==> src/rtl/regfile_multiport_pkg.sv <==
`default_nettype none
// ============================================================================
// Module      : cpu20_regfile_pkg
// Description : Shared types and default widths for the CPU20 register file,
//               also used by decode and writeback.
// Revision    : 1.0 - initial release
// ============================================================================
package cpu20_regfile_pkg;

    localparam int DEF_DATA_W = 16;
    localparam int DEF_ADDR_W = 4;

    typedef enum logic [0:0] {
        IDLE  = 1'b0,
        CLEAR = 1'b1
    } regfile_state_t;

endpackage
`default_nettype wire

==> src/rtl/regfile_multiport_if.sv <==
`default_nettype none
// ============================================================================
// Module      : regfile_multiport_if
// Description : Write/read/clear bus of the multiport register file. The
//               master side belongs to decode/writeback, the slave side to
//               the register file.
// Revision    : 1.0 - initial release
// ============================================================================
interface regfile_multiport_if
    import cpu20_regfile_pkg::*;
#(
    parameter int DATA_W = DEF_DATA_W,
    parameter int ADDR_W = DEF_ADDR_W,
    parameter int NUM_RD = 2
);
    logic                       i_we;
    logic [ADDR_W-1:0]          i_waddr;
    logic [DATA_W-1:0]          i_wdata;
    logic [NUM_RD-1:0]          i_re;
    logic [NUM_RD*ADDR_W-1:0]   i_raddr;
    logic [NUM_RD*DATA_W-1:0]   o_rdata;
    logic [NUM_RD-1:0]          o_rvalid;
    logic                       i_clr;
    logic                       o_busy;

    modport master (
        output i_we, i_waddr, i_wdata, i_re, i_raddr, i_clr,
        input  o_rdata, o_rvalid, o_busy
    );

    modport slave (
        input  i_we, i_waddr, i_wdata, i_re, i_raddr, i_clr,
        output o_rdata, o_rvalid, o_busy
    );
endinterface
`default_nettype wire

==> src/rtl/regfile_multiport_read_port.sv <==
`default_nettype none
// ============================================================================
// Module      : regfile_read_port
// Description : One registered read port: zero-register / bypass / array
//               select followed by the output data and valid flops.
// Revision    : 1.0 - initial release
// ============================================================================
module regfile_read_port
    import cpu20_regfile_pkg::*;
#(
    parameter int DATA_W   = DEF_DATA_W,
    parameter int ADDR_W   = DEF_ADDR_W,
    parameter int BYPASS   = 1,
    parameter int ZERO_REG = 0
) (
    input  wire logic              i_clk,
    input  wire logic              i_rst,
    input  wire logic              i_re,        // already qualified with IDLE
    input  wire logic [ADDR_W-1:0] i_raddr,
    input  wire logic [DATA_W-1:0] i_mem_data,  // array contents at i_raddr
    input  wire logic              i_wr_en,     // write that will commit this edge
    input  wire logic [ADDR_W-1:0] i_waddr,
    input  wire logic [DATA_W-1:0] i_wdata,
    output logic      [DATA_W-1:0] o_rdata,
    output logic                   o_rvalid
);

    logic [DATA_W-1:0] rdata_q, rdata_d;
    logic              rvalid_q, rvalid_d;

    // Select the read value; data holds when the port is not reading
    always_comb begin
        rdata_d  = rdata_q;
        rvalid_d = i_re;
        if (i_re) begin
            if ((ZERO_REG != 0) && (i_raddr == '0)) begin
                rdata_d = '0;
            end else if ((BYPASS != 0) && i_wr_en && (i_waddr == i_raddr)) begin
                rdata_d = i_wdata;
            end else begin
                rdata_d = i_mem_data;
            end
        end
    end

    // Output register
    always_ff @(posedge i_clk) begin
        if (i_rst) begin
            rdata_q  <= '0;
            rvalid_q <= 1'b0;
        end else begin
            rdata_q  <= rdata_d;
            rvalid_q <= rvalid_d;
        end
    end

    assign o_rdata  = rdata_q;
    assign o_rvalid = rvalid_q;

endmodule
`default_nettype wire

==> src/rtl/regfile_multiport.sv <==
`default_nettype none
// ============================================================================
// Module      : regfile_multiport
// Description : Parametrised register file with NUM_RD registered read
//               ports, one write port with optional bypass, optional
//               hardwired-zero register 0 and a one-entry-per-cycle clear
//               sweep.
// Revision    : 1.0 - initial release
// ============================================================================
module regfile_multiport
    import cpu20_regfile_pkg::*;
#(
    parameter int DATA_W   = DEF_DATA_W,
    parameter int ADDR_W   = DEF_ADDR_W,
    parameter int NUM_RD   = 2,
    parameter int BYPASS   = 1,
    parameter int ZERO_REG = 0
) (
    input  wire logic          i_clk,
    input  wire logic          i_rst,
    regfile_multiport_if.slave bus
);

    localparam int DEPTH = 2 ** ADDR_W;

    logic [DATA_W-1:0] mem_q [DEPTH];

    regfile_state_t    state_q, state_d;
    logic [ADDR_W-1:0] clr_idx_q, clr_idx_d;

    logic w_idle;
    logic w_zero_waddr;
    logic w_wr_en;

    assign w_idle       = (state_q == IDLE);
    assign w_zero_waddr = (ZERO_REG != 0) && (bus.i_waddr == '0);
    // A clear request in the same cycle takes priority over the write
    assign w_wr_en      = w_idle && bus.i_we && !bus.i_clr && !w_zero_waddr;

    // Clear FSM next state: start on i_clr, leave after the last entry
    always_comb begin
        state_d   = state_q;
        clr_idx_d = clr_idx_q;
        unique case (state_q)
            IDLE: begin
                if (bus.i_clr) begin
                    state_d   = CLEAR;
                    clr_idx_d = '0;
                end
            end
            CLEAR: begin
                clr_idx_d = clr_idx_q + 1'b1;
                if (&clr_idx_q) begin
                    state_d = IDLE;
                end
            end
            default: begin
                state_d   = IDLE;
                clr_idx_d = '0;
            end
        endcase
    end

    // Clear FSM state register
    always_ff @(posedge i_clk) begin
        if (i_rst) begin
            state_q   <= IDLE;
            clr_idx_q <= '0;
        end else begin
            state_q   <= state_d;
            clr_idx_q <= clr_idx_d;
        end
    end

    // Storage array: reset wipes everything, the sweep zeroes one entry per cycle
    always_ff @(posedge i_clk) begin
        if (i_rst) begin
            for (int i = 0; i < DEPTH; i++) begin
                mem_q[i] <= '0;
            end
        end else if (state_q == CLEAR) begin
            mem_q[clr_idx_q] <= '0;
        end else if (w_wr_en) begin
            mem_q[bus.i_waddr] <= bus.i_wdata;
        end
    end

    assign bus.o_busy = (state_q == CLEAR);

    for (genvar p = 0; p < NUM_RD; p++) begin : g_rd
        logic [ADDR_W-1:0] w_raddr;
        logic [DATA_W-1:0] w_rdata;
        logic              w_rvalid;

        assign w_raddr = bus.i_raddr[p*ADDR_W +: ADDR_W];

        regfile_read_port #(
            .DATA_W   (DATA_W),
            .ADDR_W   (ADDR_W),
            .BYPASS   (BYPASS),
            .ZERO_REG (ZERO_REG)
        ) u_port (
            .i_clk      (i_clk),
            .i_rst      (i_rst),
            .i_re       (w_idle && bus.i_re[p]),
            .i_raddr    (w_raddr),
            .i_mem_data (mem_q[w_raddr]),
            .i_wr_en    (w_wr_en),
            .i_waddr    (bus.i_waddr),
            .i_wdata    (bus.i_wdata),
            .o_rdata    (w_rdata),
            .o_rvalid   (w_rvalid)
        );

        assign bus.o_rdata[p*DATA_W +: DATA_W] = w_rdata;
        assign bus.o_rvalid[p]                 = w_rvalid;
    end

endmodule
`default_nettype wire

==> src/flat_wrapper.sv <==
// flat-port wrapper written by rule: the top's interface ports become plain ports
module regfile_multiport_flat import cpu20_regfile_pkg::*;
#(
    parameter int DATA_W   = DEF_DATA_W,
    parameter int ADDR_W   = DEF_ADDR_W,
    parameter int NUM_RD   = 2,
    parameter int BYPASS   = 1,
    parameter int ZERO_REG = 0
)
  (i_clk, i_rst, bus_i_we, bus_i_waddr, bus_i_wdata, bus_i_re, bus_i_raddr, bus_i_clr, bus_o_rdata, bus_o_rvalid, bus_o_busy);
  regfile_multiport_if #(.DATA_W(DATA_W), .ADDR_W(ADDR_W), .NUM_RD(NUM_RD)) bus_i ();
  input  wire logic i_clk;
  input  wire logic i_rst;
  input wire logic [$bits(bus_i.i_we)-1:0] bus_i_we;
  input wire logic [$bits(bus_i.i_waddr)-1:0] bus_i_waddr;
  input wire logic [$bits(bus_i.i_wdata)-1:0] bus_i_wdata;
  input wire logic [$bits(bus_i.i_re)-1:0] bus_i_re;
  input wire logic [$bits(bus_i.i_raddr)-1:0] bus_i_raddr;
  input wire logic [$bits(bus_i.i_clr)-1:0] bus_i_clr;
  output wire logic [$bits(bus_i.o_rdata)-1:0] bus_o_rdata;
  output wire logic [$bits(bus_i.o_rvalid)-1:0] bus_o_rvalid;
  output wire logic [$bits(bus_i.o_busy)-1:0] bus_o_busy;
  assign bus_i.i_we = bus_i_we;
  assign bus_i.i_waddr = bus_i_waddr;
  assign bus_i.i_wdata = bus_i_wdata;
  assign bus_i.i_re = bus_i_re;
  assign bus_i.i_raddr = bus_i_raddr;
  assign bus_i.i_clr = bus_i_clr;
  assign bus_o_rdata = bus_i.o_rdata;
  assign bus_o_rvalid = bus_i.o_rvalid;
  assign bus_o_busy = bus_i.o_busy;
  regfile_multiport #(.DATA_W(DATA_W), .ADDR_W(ADDR_W), .NUM_RD(NUM_RD), .BYPASS(BYPASS), .ZERO_REG(ZERO_REG)) u_core (.i_clk(i_clk), .i_rst(i_rst), .bus(bus_i));
endmodule
==> config.mk <==
export PLATFORM = asap7
export DESIGN_NAME = regfile_multiport_flat
export DESIGN_NICKNAME = d
export VERILOG_FILES = /design/src/rtl/regfile_multiport_pkg.sv /design/src/rtl/regfile_multiport_if.sv /design/src/rtl/regfile_multiport_read_port.sv /design/src/rtl/regfile_multiport.sv /design/src/flat_wrapper.sv
export SDC_FILE = /design/constraint.sdc
export NUM_CORES = 1
export LEC_CHECK = 0
export BUFFER_PORTS_ARGS = -buffer_cell BUFx2_ASAP7_75t_R
export CAP_MARGIN = 20
export CORE_MARGIN = 1
export CORE_UTILIZATION = 45
export CORNER = TC
export DETAILED_ROUTE_END_ITERATION = 6
export PLACE_DENSITY = 0.61
export SETUP_SLACK_MARGIN = 10.0
export SYNTH_ARGS = -nofsm -noshare
export SYNTH_HDL_FRONTEND = slang
export SYNTH_SLANG_ARGS = --single-unit
==> constraint.sdc <==
# times in ps, capacitances in fF
create_clock -name i_clk -period 526 [get_ports i_clk]
set_clock_uncertainty 15 [all_clocks]
set_input_delay 52.6 -clock i_clk [delete_from_list [all_inputs] [get_ports i_clk]]
set_output_delay 52.6 -clock i_clk [all_outputs]
set_load 2 [all_outputs]
==> results of run 1 <==
kinds of logic after synthesis:
logic type,count (synthesis)
AOI/OAI and AO/OA,659
buffers and inverters,453
and+or+nand+nor,685
xor gates and xnor gates,2
DFF,295
through the flow:
stage	hold WS, ps	setup slack, ps
6_report	5.82	80.6
5_1_grt	0.160	72.7
4_1_cts	0.523	90.9
3_5_place_dp	47.5	76.8
3_3_place_gp	47.4	80.9
2_1_floorplan	46.3	174
worst min-delay path: cells and delay by family:
family | cells | cell delay (ps)
compound gates | 1 | 29
simple gates | 1 | 21
buf+inv | 1 | 18
worst max-delay path by stage:
stage	startpoint	end	slack, ps	cells after the start
global placement	bus_i_we	u_core.g_rd[1].u_port.o_rdata[6]	81	7
floorplan	u_core.bus.o_busy	u_core.mem_q[13][9]	174	9
CTS	u_core.bus.o_busy	u_core.g_rd[1].u_port.o_rdata[9]	91	6
finish	u_core.bus.o_busy	u_core.mem_q[3][9]	81	6
global route	u_core.bus.o_busy	u_core.g_rd[1].u_port.o_rdata[10]	73	6
detailed placement	bus_i_we	u_core.g_rd[1].u_port.o_rdata[8]	77	7
state kept, by name, indices dropped and copies added (netlist names):
| name | count |
|---|---|
| u_core.clr_idx_q | 4 |
| u_core.bus.o_busy | 1 |
| u_core.mem_q | 256 |
| u_core.g_rd.u_port.o_rvalid | 2 |
| u_core.g_rd.u_port.o_rdata | 32 |
cells in the mapped netlist (2+ instances only):
| library cell | count | area share |
|---|---|---|
| AND2x2 | 32 | 0.011 |
| AND2x4 | 2 | 0.0011 |
| AND3x1 | 14 | 0.0047 |
| AND5x1 | 12 | 0.0054 |
| AND5x2 | 12 | 0.013 |
| AO211x2 | 16 | 0.014 |
| AO21x1 | 35 | 0.012 |
| AO21x2 | 2 | 0.00079 |
| AO221x1 | 7 | 0.0039 |
| AO221x2 | 24 | 0.015 |
| BUFx12f | 5 | 0.0050 |
| BUFx2 | 168 | 0.047 |
| BUFx3 | 18 | 0.0061 |
| BUFx4f | 4 | 0.0018 |
| BUFx6f | 21 | 0.012 |
| DFFHQNx1 | 295 | 0.33 |
| INVx1 | 234 | 0.039 |
| INVx2 | 2 | 0.00045 |
| NAND2x1 | 268 | 0.090 |
| NAND2x2 | 8 | 0.0045 |
| NOR2x1 | 46 | 0.015 |
| OA211x2 | 257 | 0.12 |
| OA21x2 | 8 | 0.0031 |
| OA33x2 | 48 | 0.027 |
| OAI21x1 | 256 | 0.11 |
| OR2x2 | 2 | 0.00067 |
| OR3x1 | 262 | 0.088 |
| OR4x1 | 16 | 0.0063 |
| OR5x1 | 8 | 0.0036 |
layer usage:
metal / up-vias / wire length [um] / GRT usage
M7: - / 0 / 0
M4: 69 / 944 / 0.0375
M5: 0 / 76 / 0.0116
M2: 11400 / 2900 / 0.321
M6: 0 / 0 / 0
M1: 7239 / - / -
M3: 1498 / 3310 / 0.235
layout make-up:
cell class	instances	area, um^2	share of cell area
clock buffer	30	7.07	0.0268
clock inverter	1	0.117	0.000442
inverter	237	10.5	0.0397
multi-input combinational	1346	145	0.549
sequential	295	86.0	0.326
tap	176	5.13	0.0195
timing repair buffer	119	10.2	0.0388
power by group:
part	total [mW]	leakage [nW]	internal, mW	switching (mW)
logic	0.201	160	0.0811	0.120
clock network	0.519	10.9	0.277	0.242
registers	0.680	64.7	0.675	0.00535
timing repair:
item	4_1_cts	5_1_grt
endpoints found under the hold margin	28	1
endpoints found under the setup margin	0	0
resized for setup	0	0
setup buffers	0	0
hold buffers	17	1
==> results.md, run 1 <==
* Drt first pass iters at 5
* Final hold violations at 0
* Yosys cell types at 41
* Worst VDD drop at ~2.4 mV
* Fraction of registers with async set or reset after synthesis at 0
* Crit-path max FO at 19
* Failing checks: slew limit
* Slowest CP cell: AND5x1
* Syn. warnings at 1
* Max Cap Viol at 0
* Vias in the first global route at 16800
* Die Y at 26.0 um
* Routability cong. at about 0.6
* CP max stage delay at 113 ps
* Commonest cells after routing, fill and taps aside: DFFHQNx1 (295), NAND2x1 (268), OR3x1 (262)
* Cts bufs inserted at 18
* Die Footprint at 678 um^2
* H-tree depth at 1
* Starting Density at 0.456
* Vias at 20200
* Worst endpoint required time at between 500 and 600 ps
* R2R setup slack at 81 ps
* Num rows at 88
* Crit path DAT at 504 ps
* Port-buffer cells at about 70
* Core ar. at 570 um^2
* Post-Syn Area at 260 um^2
* Clk root buf: BUFx8
* Run status: complete, but fails checks
* CTS Buffer Depth at 3
* Most common cell after layout, fill and taps aside: DFFHQNx1
* IO Count at 69
* Main combinational cell family by area after synthesis: compound AO/OA/AOI/OAI gates
* Fin. max-slew vios at 64
* First-pass GRT wire length at around 10000 um
* Number of DRC markers in iteration 0 at between 700 and 800
* Final ANT Viol Nets at 0
* Leak at approximately 240 nW
* Critical path cell sequence: BUFx3 > AND5x1 > AO21x1 > AND5x1 > OR3x1 > OAI21x1
* CP bufs+invs at 1
* Area Growth Syn to Fin at 1.51%
* Ant diodes at 0
* Largest net degree at the start of global routing at 125
* Mean routed wirelength per cell at 3.28 um
* Residual DRC at 0
* Delay-heaviest family, CP: simple AND/OR/NAND/NOR gates
* Post-synthesis register bit count at between 200 and 300
* HP Class: input port to register
* Tot GR Track Use at 0.124
* Worst-path clk slew at ~17 ps
* # setup viols final at 0
* # clock sinks at slightly below 300
* CTS tree: built
* Inst Count DP at ~2200
* Placed Area at 255 um^2
* XOR/XNOR share of the synthesized area at 0.00123
* Adder-Cell Fraction of Synth Area at 0
* Crit path kind: register to register
* Sequential area share after synthesis at 0.331
* R2R Path Start: u_core.bus.o_busy
* Post-layout minimum cycle time at 445 ps
* Most used DFF post-synth: DFFHQNx1
* Most frequent CP cell: AND5x1
* Post-Layout Inst Area at 264 um^2
* Final period util at 0.847
* WHS Path Cells at 3
* Relative slew slack at -0.0745
* Clock latency at the later pin of the worst-skew pair at 90 ps
* Fmax at 2.25 GHz
* Mean Syn Cell Area at 0.124 um^2
* Total wire length at between 7000 and 8000 um
* Syn_nets at between 2000 and 2500
* Mapped Cells at 2094
* Vias per inst at 9.16
* Post-synthesis simple-gate area fraction at 0.246
* Share of cells above drive strength 1 at 0.282
* Detailed Place HPWL at between 4000 and 5000 um
* Final core occ at 0.463
* Pwr per Cell Area at roughly 5300 mW/mm^2
* Compound-Gate Fraction of Synth Area at 0.310
* Tot Pwr at 1.40 mW
* FILL cells at around 2800
* Crit end category: register
* Worst Hold Launch: bus_i_wdata[9]
* Worst r2r path cells at 6
* Worst-Margin Slew at around 340 ps
* Total Neg Setup Slack at 0 ps
* Fin cells at between 2000 and 2500
* Total congestion overflow at 0
* Die W at 26.0 um
* FF-to-FF End: u_core.mem_q[3][9]
* Hold EP: u_core.g_rd[0].u_port.o_rdata[9]
* Crit path launch type: register
* NumNets Final at 2051
* RSZ-0062 raised after global routing: false
No activity file was read; power rests on OpenSTA's default activity.
==> run 2, diff against run 1 <==
==> constraint.sdc (replaced) <==
# times in ps, capacitances in fF
create_clock -name i_clk -period 450 [get_ports i_clk]
set_clock_uncertainty 15 [all_clocks]
set_input_delay 45 -clock i_clk [delete_from_list [all_inputs] [get_ports i_clk]]
set_output_delay 45 -clock i_clk [all_outputs]
set_load 2 [all_outputs]
==> run 2 against run 1 <==
Effect of this change:
- the flow now finishes without violations
- via count is 0.50% higher
- final cell count increased by 1.0%
- setup slack got worse by 66 ps
- non-clock buffer count up 22
- register-to-register slack lost 66 ps
- wire length is essentially flat
- global-route usage down 0.067 points
- utilization grew 0.39 points
==> results.md, run 2 (synthesized netlist as in run 1, its figures left out) <==
* Critical path cell sequence: INVx4 > OR4x2 > AO21x1 > AND5x1 > OR3x1 > OAI21x1
* Final setup margin at 15.0 ps (-65.6 ps)
* Slowest CP cell: AND5x1
* First-pass GRT wire length at 10300 um (-0.98%)
* Num rows at 88 (unchanged)
* Worst r2r path cells at 6 (unchanged)
* Reg with most FFs: u_core.mem_q
* HP Class: input port to register
* Most common cell after layout, fill and taps aside: DFFHQNx1
* Commonest cells after routing, fill and taps aside: DFFHQNx1 (295), NAND2x1 (268), OR3x1 (262)
* Total wire length at 7240 um (about the same)
* IO Count at 69 (unchanged)
* Tot GR Track Use at 0.123 (-0.000667)
* Relative slew slack at 0.267 (+0.341)
* Residual DRC at 0 (unchanged)
* Clock latency at the later pin of the worst-skew pair at 90 ps (about the same)
* CP max stage delay at 87 ps (-27 ps)
* Final ANT Viol Nets at 0 (unchanged)
* Vias in the first global route at 16900 (+0.23%)
* CTS tree: built
* Fin. max-slew vios at 0 (-100%)
* R2R setup slack at 15 ps (-66 ps)
* Total congestion overflow at 0 (unchanged)
* Fmax at 2.30 GHz (+2.4%)
* Ant diodes at 0 (unchanged)
* Core ar. at 570 um^2 (unchanged)
* RSZ-0062 raised after global routing: false
* Pwr per Cell Area at 6180 mW/mm^2 (+16%)
* # setup viols final at 0 (unchanged)
* Die Y at 26.0 um (unchanged)
* Worst Hold Launch: bus_i_wdata[12]
* Routability cong. at 0.597 (+0.71%)
* Leak at 239 nW (+1.5%)
* Cts bufs inserted at 18 (unchanged)
* Worst-path clk slew at 18 ps (about the same)
* Crit end category: register
* Die W at 26.0 um (unchanged)
* Number of DRC markers in iteration 0 at 726 (-0.68%)
* Worst VDD drop at 2.37 mV (+0.40%)
* Vias at 20300 (+0.50%)
* WHS Path Cells at 4 (+1)
* Max Cap Viol at 0 (unchanged)
* Port-buffer cells at 68 (unchanged)
* Die Footprint at 678 um^2 (unchanged)
* CTS Buffer Depth at 3 (unchanged)
* Worst-Margin Slew at 235 ps (-109 ps)
* Total Neg Setup Slack at 0 ps (unchanged)
* Worst endpoint required time at 502 ps (-83 ps)
* Largest net degree at the start of global routing at 221 (+77%)
* Share of cells above drive strength 1 at 0.289 (+0.00771)
* Crit path DAT at 487 ps (-18 ps)
* H-tree depth at 1 (unchanged)
* Final hold violations at 0 (unchanged)
* Post-layout minimum cycle time at 435 ps (-10.4 ps)
* Clk root buf: BUFx8
* R2R Path Start: u_core.bus.o_busy
* Crit path launch type: register
* Drt first pass iters at 5 (unchanged)
* Area Growth Syn to Fin at 2.38%
* Crit path kind: register to register
* Final period util at 0.967 (+0.120)
* Detailed Place HPWL at 4580 um (-0.88%)
* Run status: finished, final reports clean
* Starting Density at 0.456 (unchanged)
* Mean routed wirelength per cell at 3.25 um (-1.0%)
* FF-to-FF End: u_core.mem_q[2][12]
* Vias per inst at 9.12 (-0.50%)
* PostCTS Resize Cnt at 0 (unchanged)
* # clock sinks at 295 (unchanged)
* Crit-path max FO at 24 (+5)
* Max reg flops at 256 (unchanged)
* Hold EP: u_core.g_rd[0].u_port.o_rdata[12]
* Setup WS pre-CTS at 12.6 ps (-64.2 ps)
* NumNets Final at 2073 (+1.1%)
run 2: cell types whose count changed in the layout (fill, tap and decap cells not counted):
cell,change
BUFx6f,+9
BUFx4f,+1
INVx3,+3
BUFx10,-4
INVx5,+1
BUFx3,+5
BUFx24,+1
BUFx2,+6
run 2: where the power goes:
group / switching (mW) / internal, mW / leakage (nW) / total (mW)
Sequential: 0.00615 / 0.789 / 64.7 / 0.795
Combinational: 0.142 / 0.0966 / 163 / 0.239
Clock: 0.290 / 0.320 / 11.0 / 0.610
Total: 0.438 / 1.21 / 239 / 1.64
run 2: area by class of cell:
type	count	area (um^2)
clock buffers	26	6.79
clock inverters	5	0.437
fillers	2886	304
inverters	237	10.5
multi-input cells	1346	145
flip-flops and latches	295	86.0
well taps	176	5.13
repair buffers	141	12.5
run 2: critical path, delay by kind of cell, from the launching register on:
family	cells	cell delay [ps]
AND/OR/NAND/NOR	3	216
flip-flops	1	64
buffers and inverters	1	16
AO/OA/AOI/OAI	2	82
run 2: worst max path at each step:
stage	from	to	slack (ps)	cells after the start
final	u_core.bus.o_busy	u_core.mem_q[2][12]	15	6
after global routing	u_core.bus.o_busy	u_core.mem_q[2][12]	12	6
after CTS	u_core.bus.o_busy	u_core.mem_q[2][7]	24	6
after detailed placement	bus_i_we	u_core.mem_q[2][7]	13	7
after global placement	bus_i_we	u_core.mem_q[3][8]	18	7
after floorplan	u_core.bus.o_busy	u_core.mem_q[13][9]	98	9
run 2: through the flow:
| step | hold slack, ps | area (um^2) | total power [mW] | util | instances |
|---|---|---|---|---|---|
| floorplan | 43.9 | 260 | 1.01 | - | 2094 |
| global placement | 47.6 | 256 | 1.05 | 0.450 | 2167 |
| detailed placement | 47.5 | 256 | 1.05 | 0.450 | 2167 |
| CTS | 0.848 | 266 | 1.64 | 0.466 | 2225 |
| global route | 4.52 | 266 | 1.67 | 0.467 | 2226 |
| finish | 6.07 | 266 | 1.64 | 0.467 | 2226 |
run 2: layer usage:
layer	up-vias	GRT usage	wire (um)
M1	7283	-	-
M2	11400	0.313	2830
M3	1576	0.236	3330
M4	73	0.0417	1000
M5	0	0.0105	75
M6	0	0	0
M7	-	0	0
run 2: repair_timing:
item	4_1_cts	5_1_grt
hold buffers	27	0
endpoints found under the hold margin	43	0
setup buffers	0	0
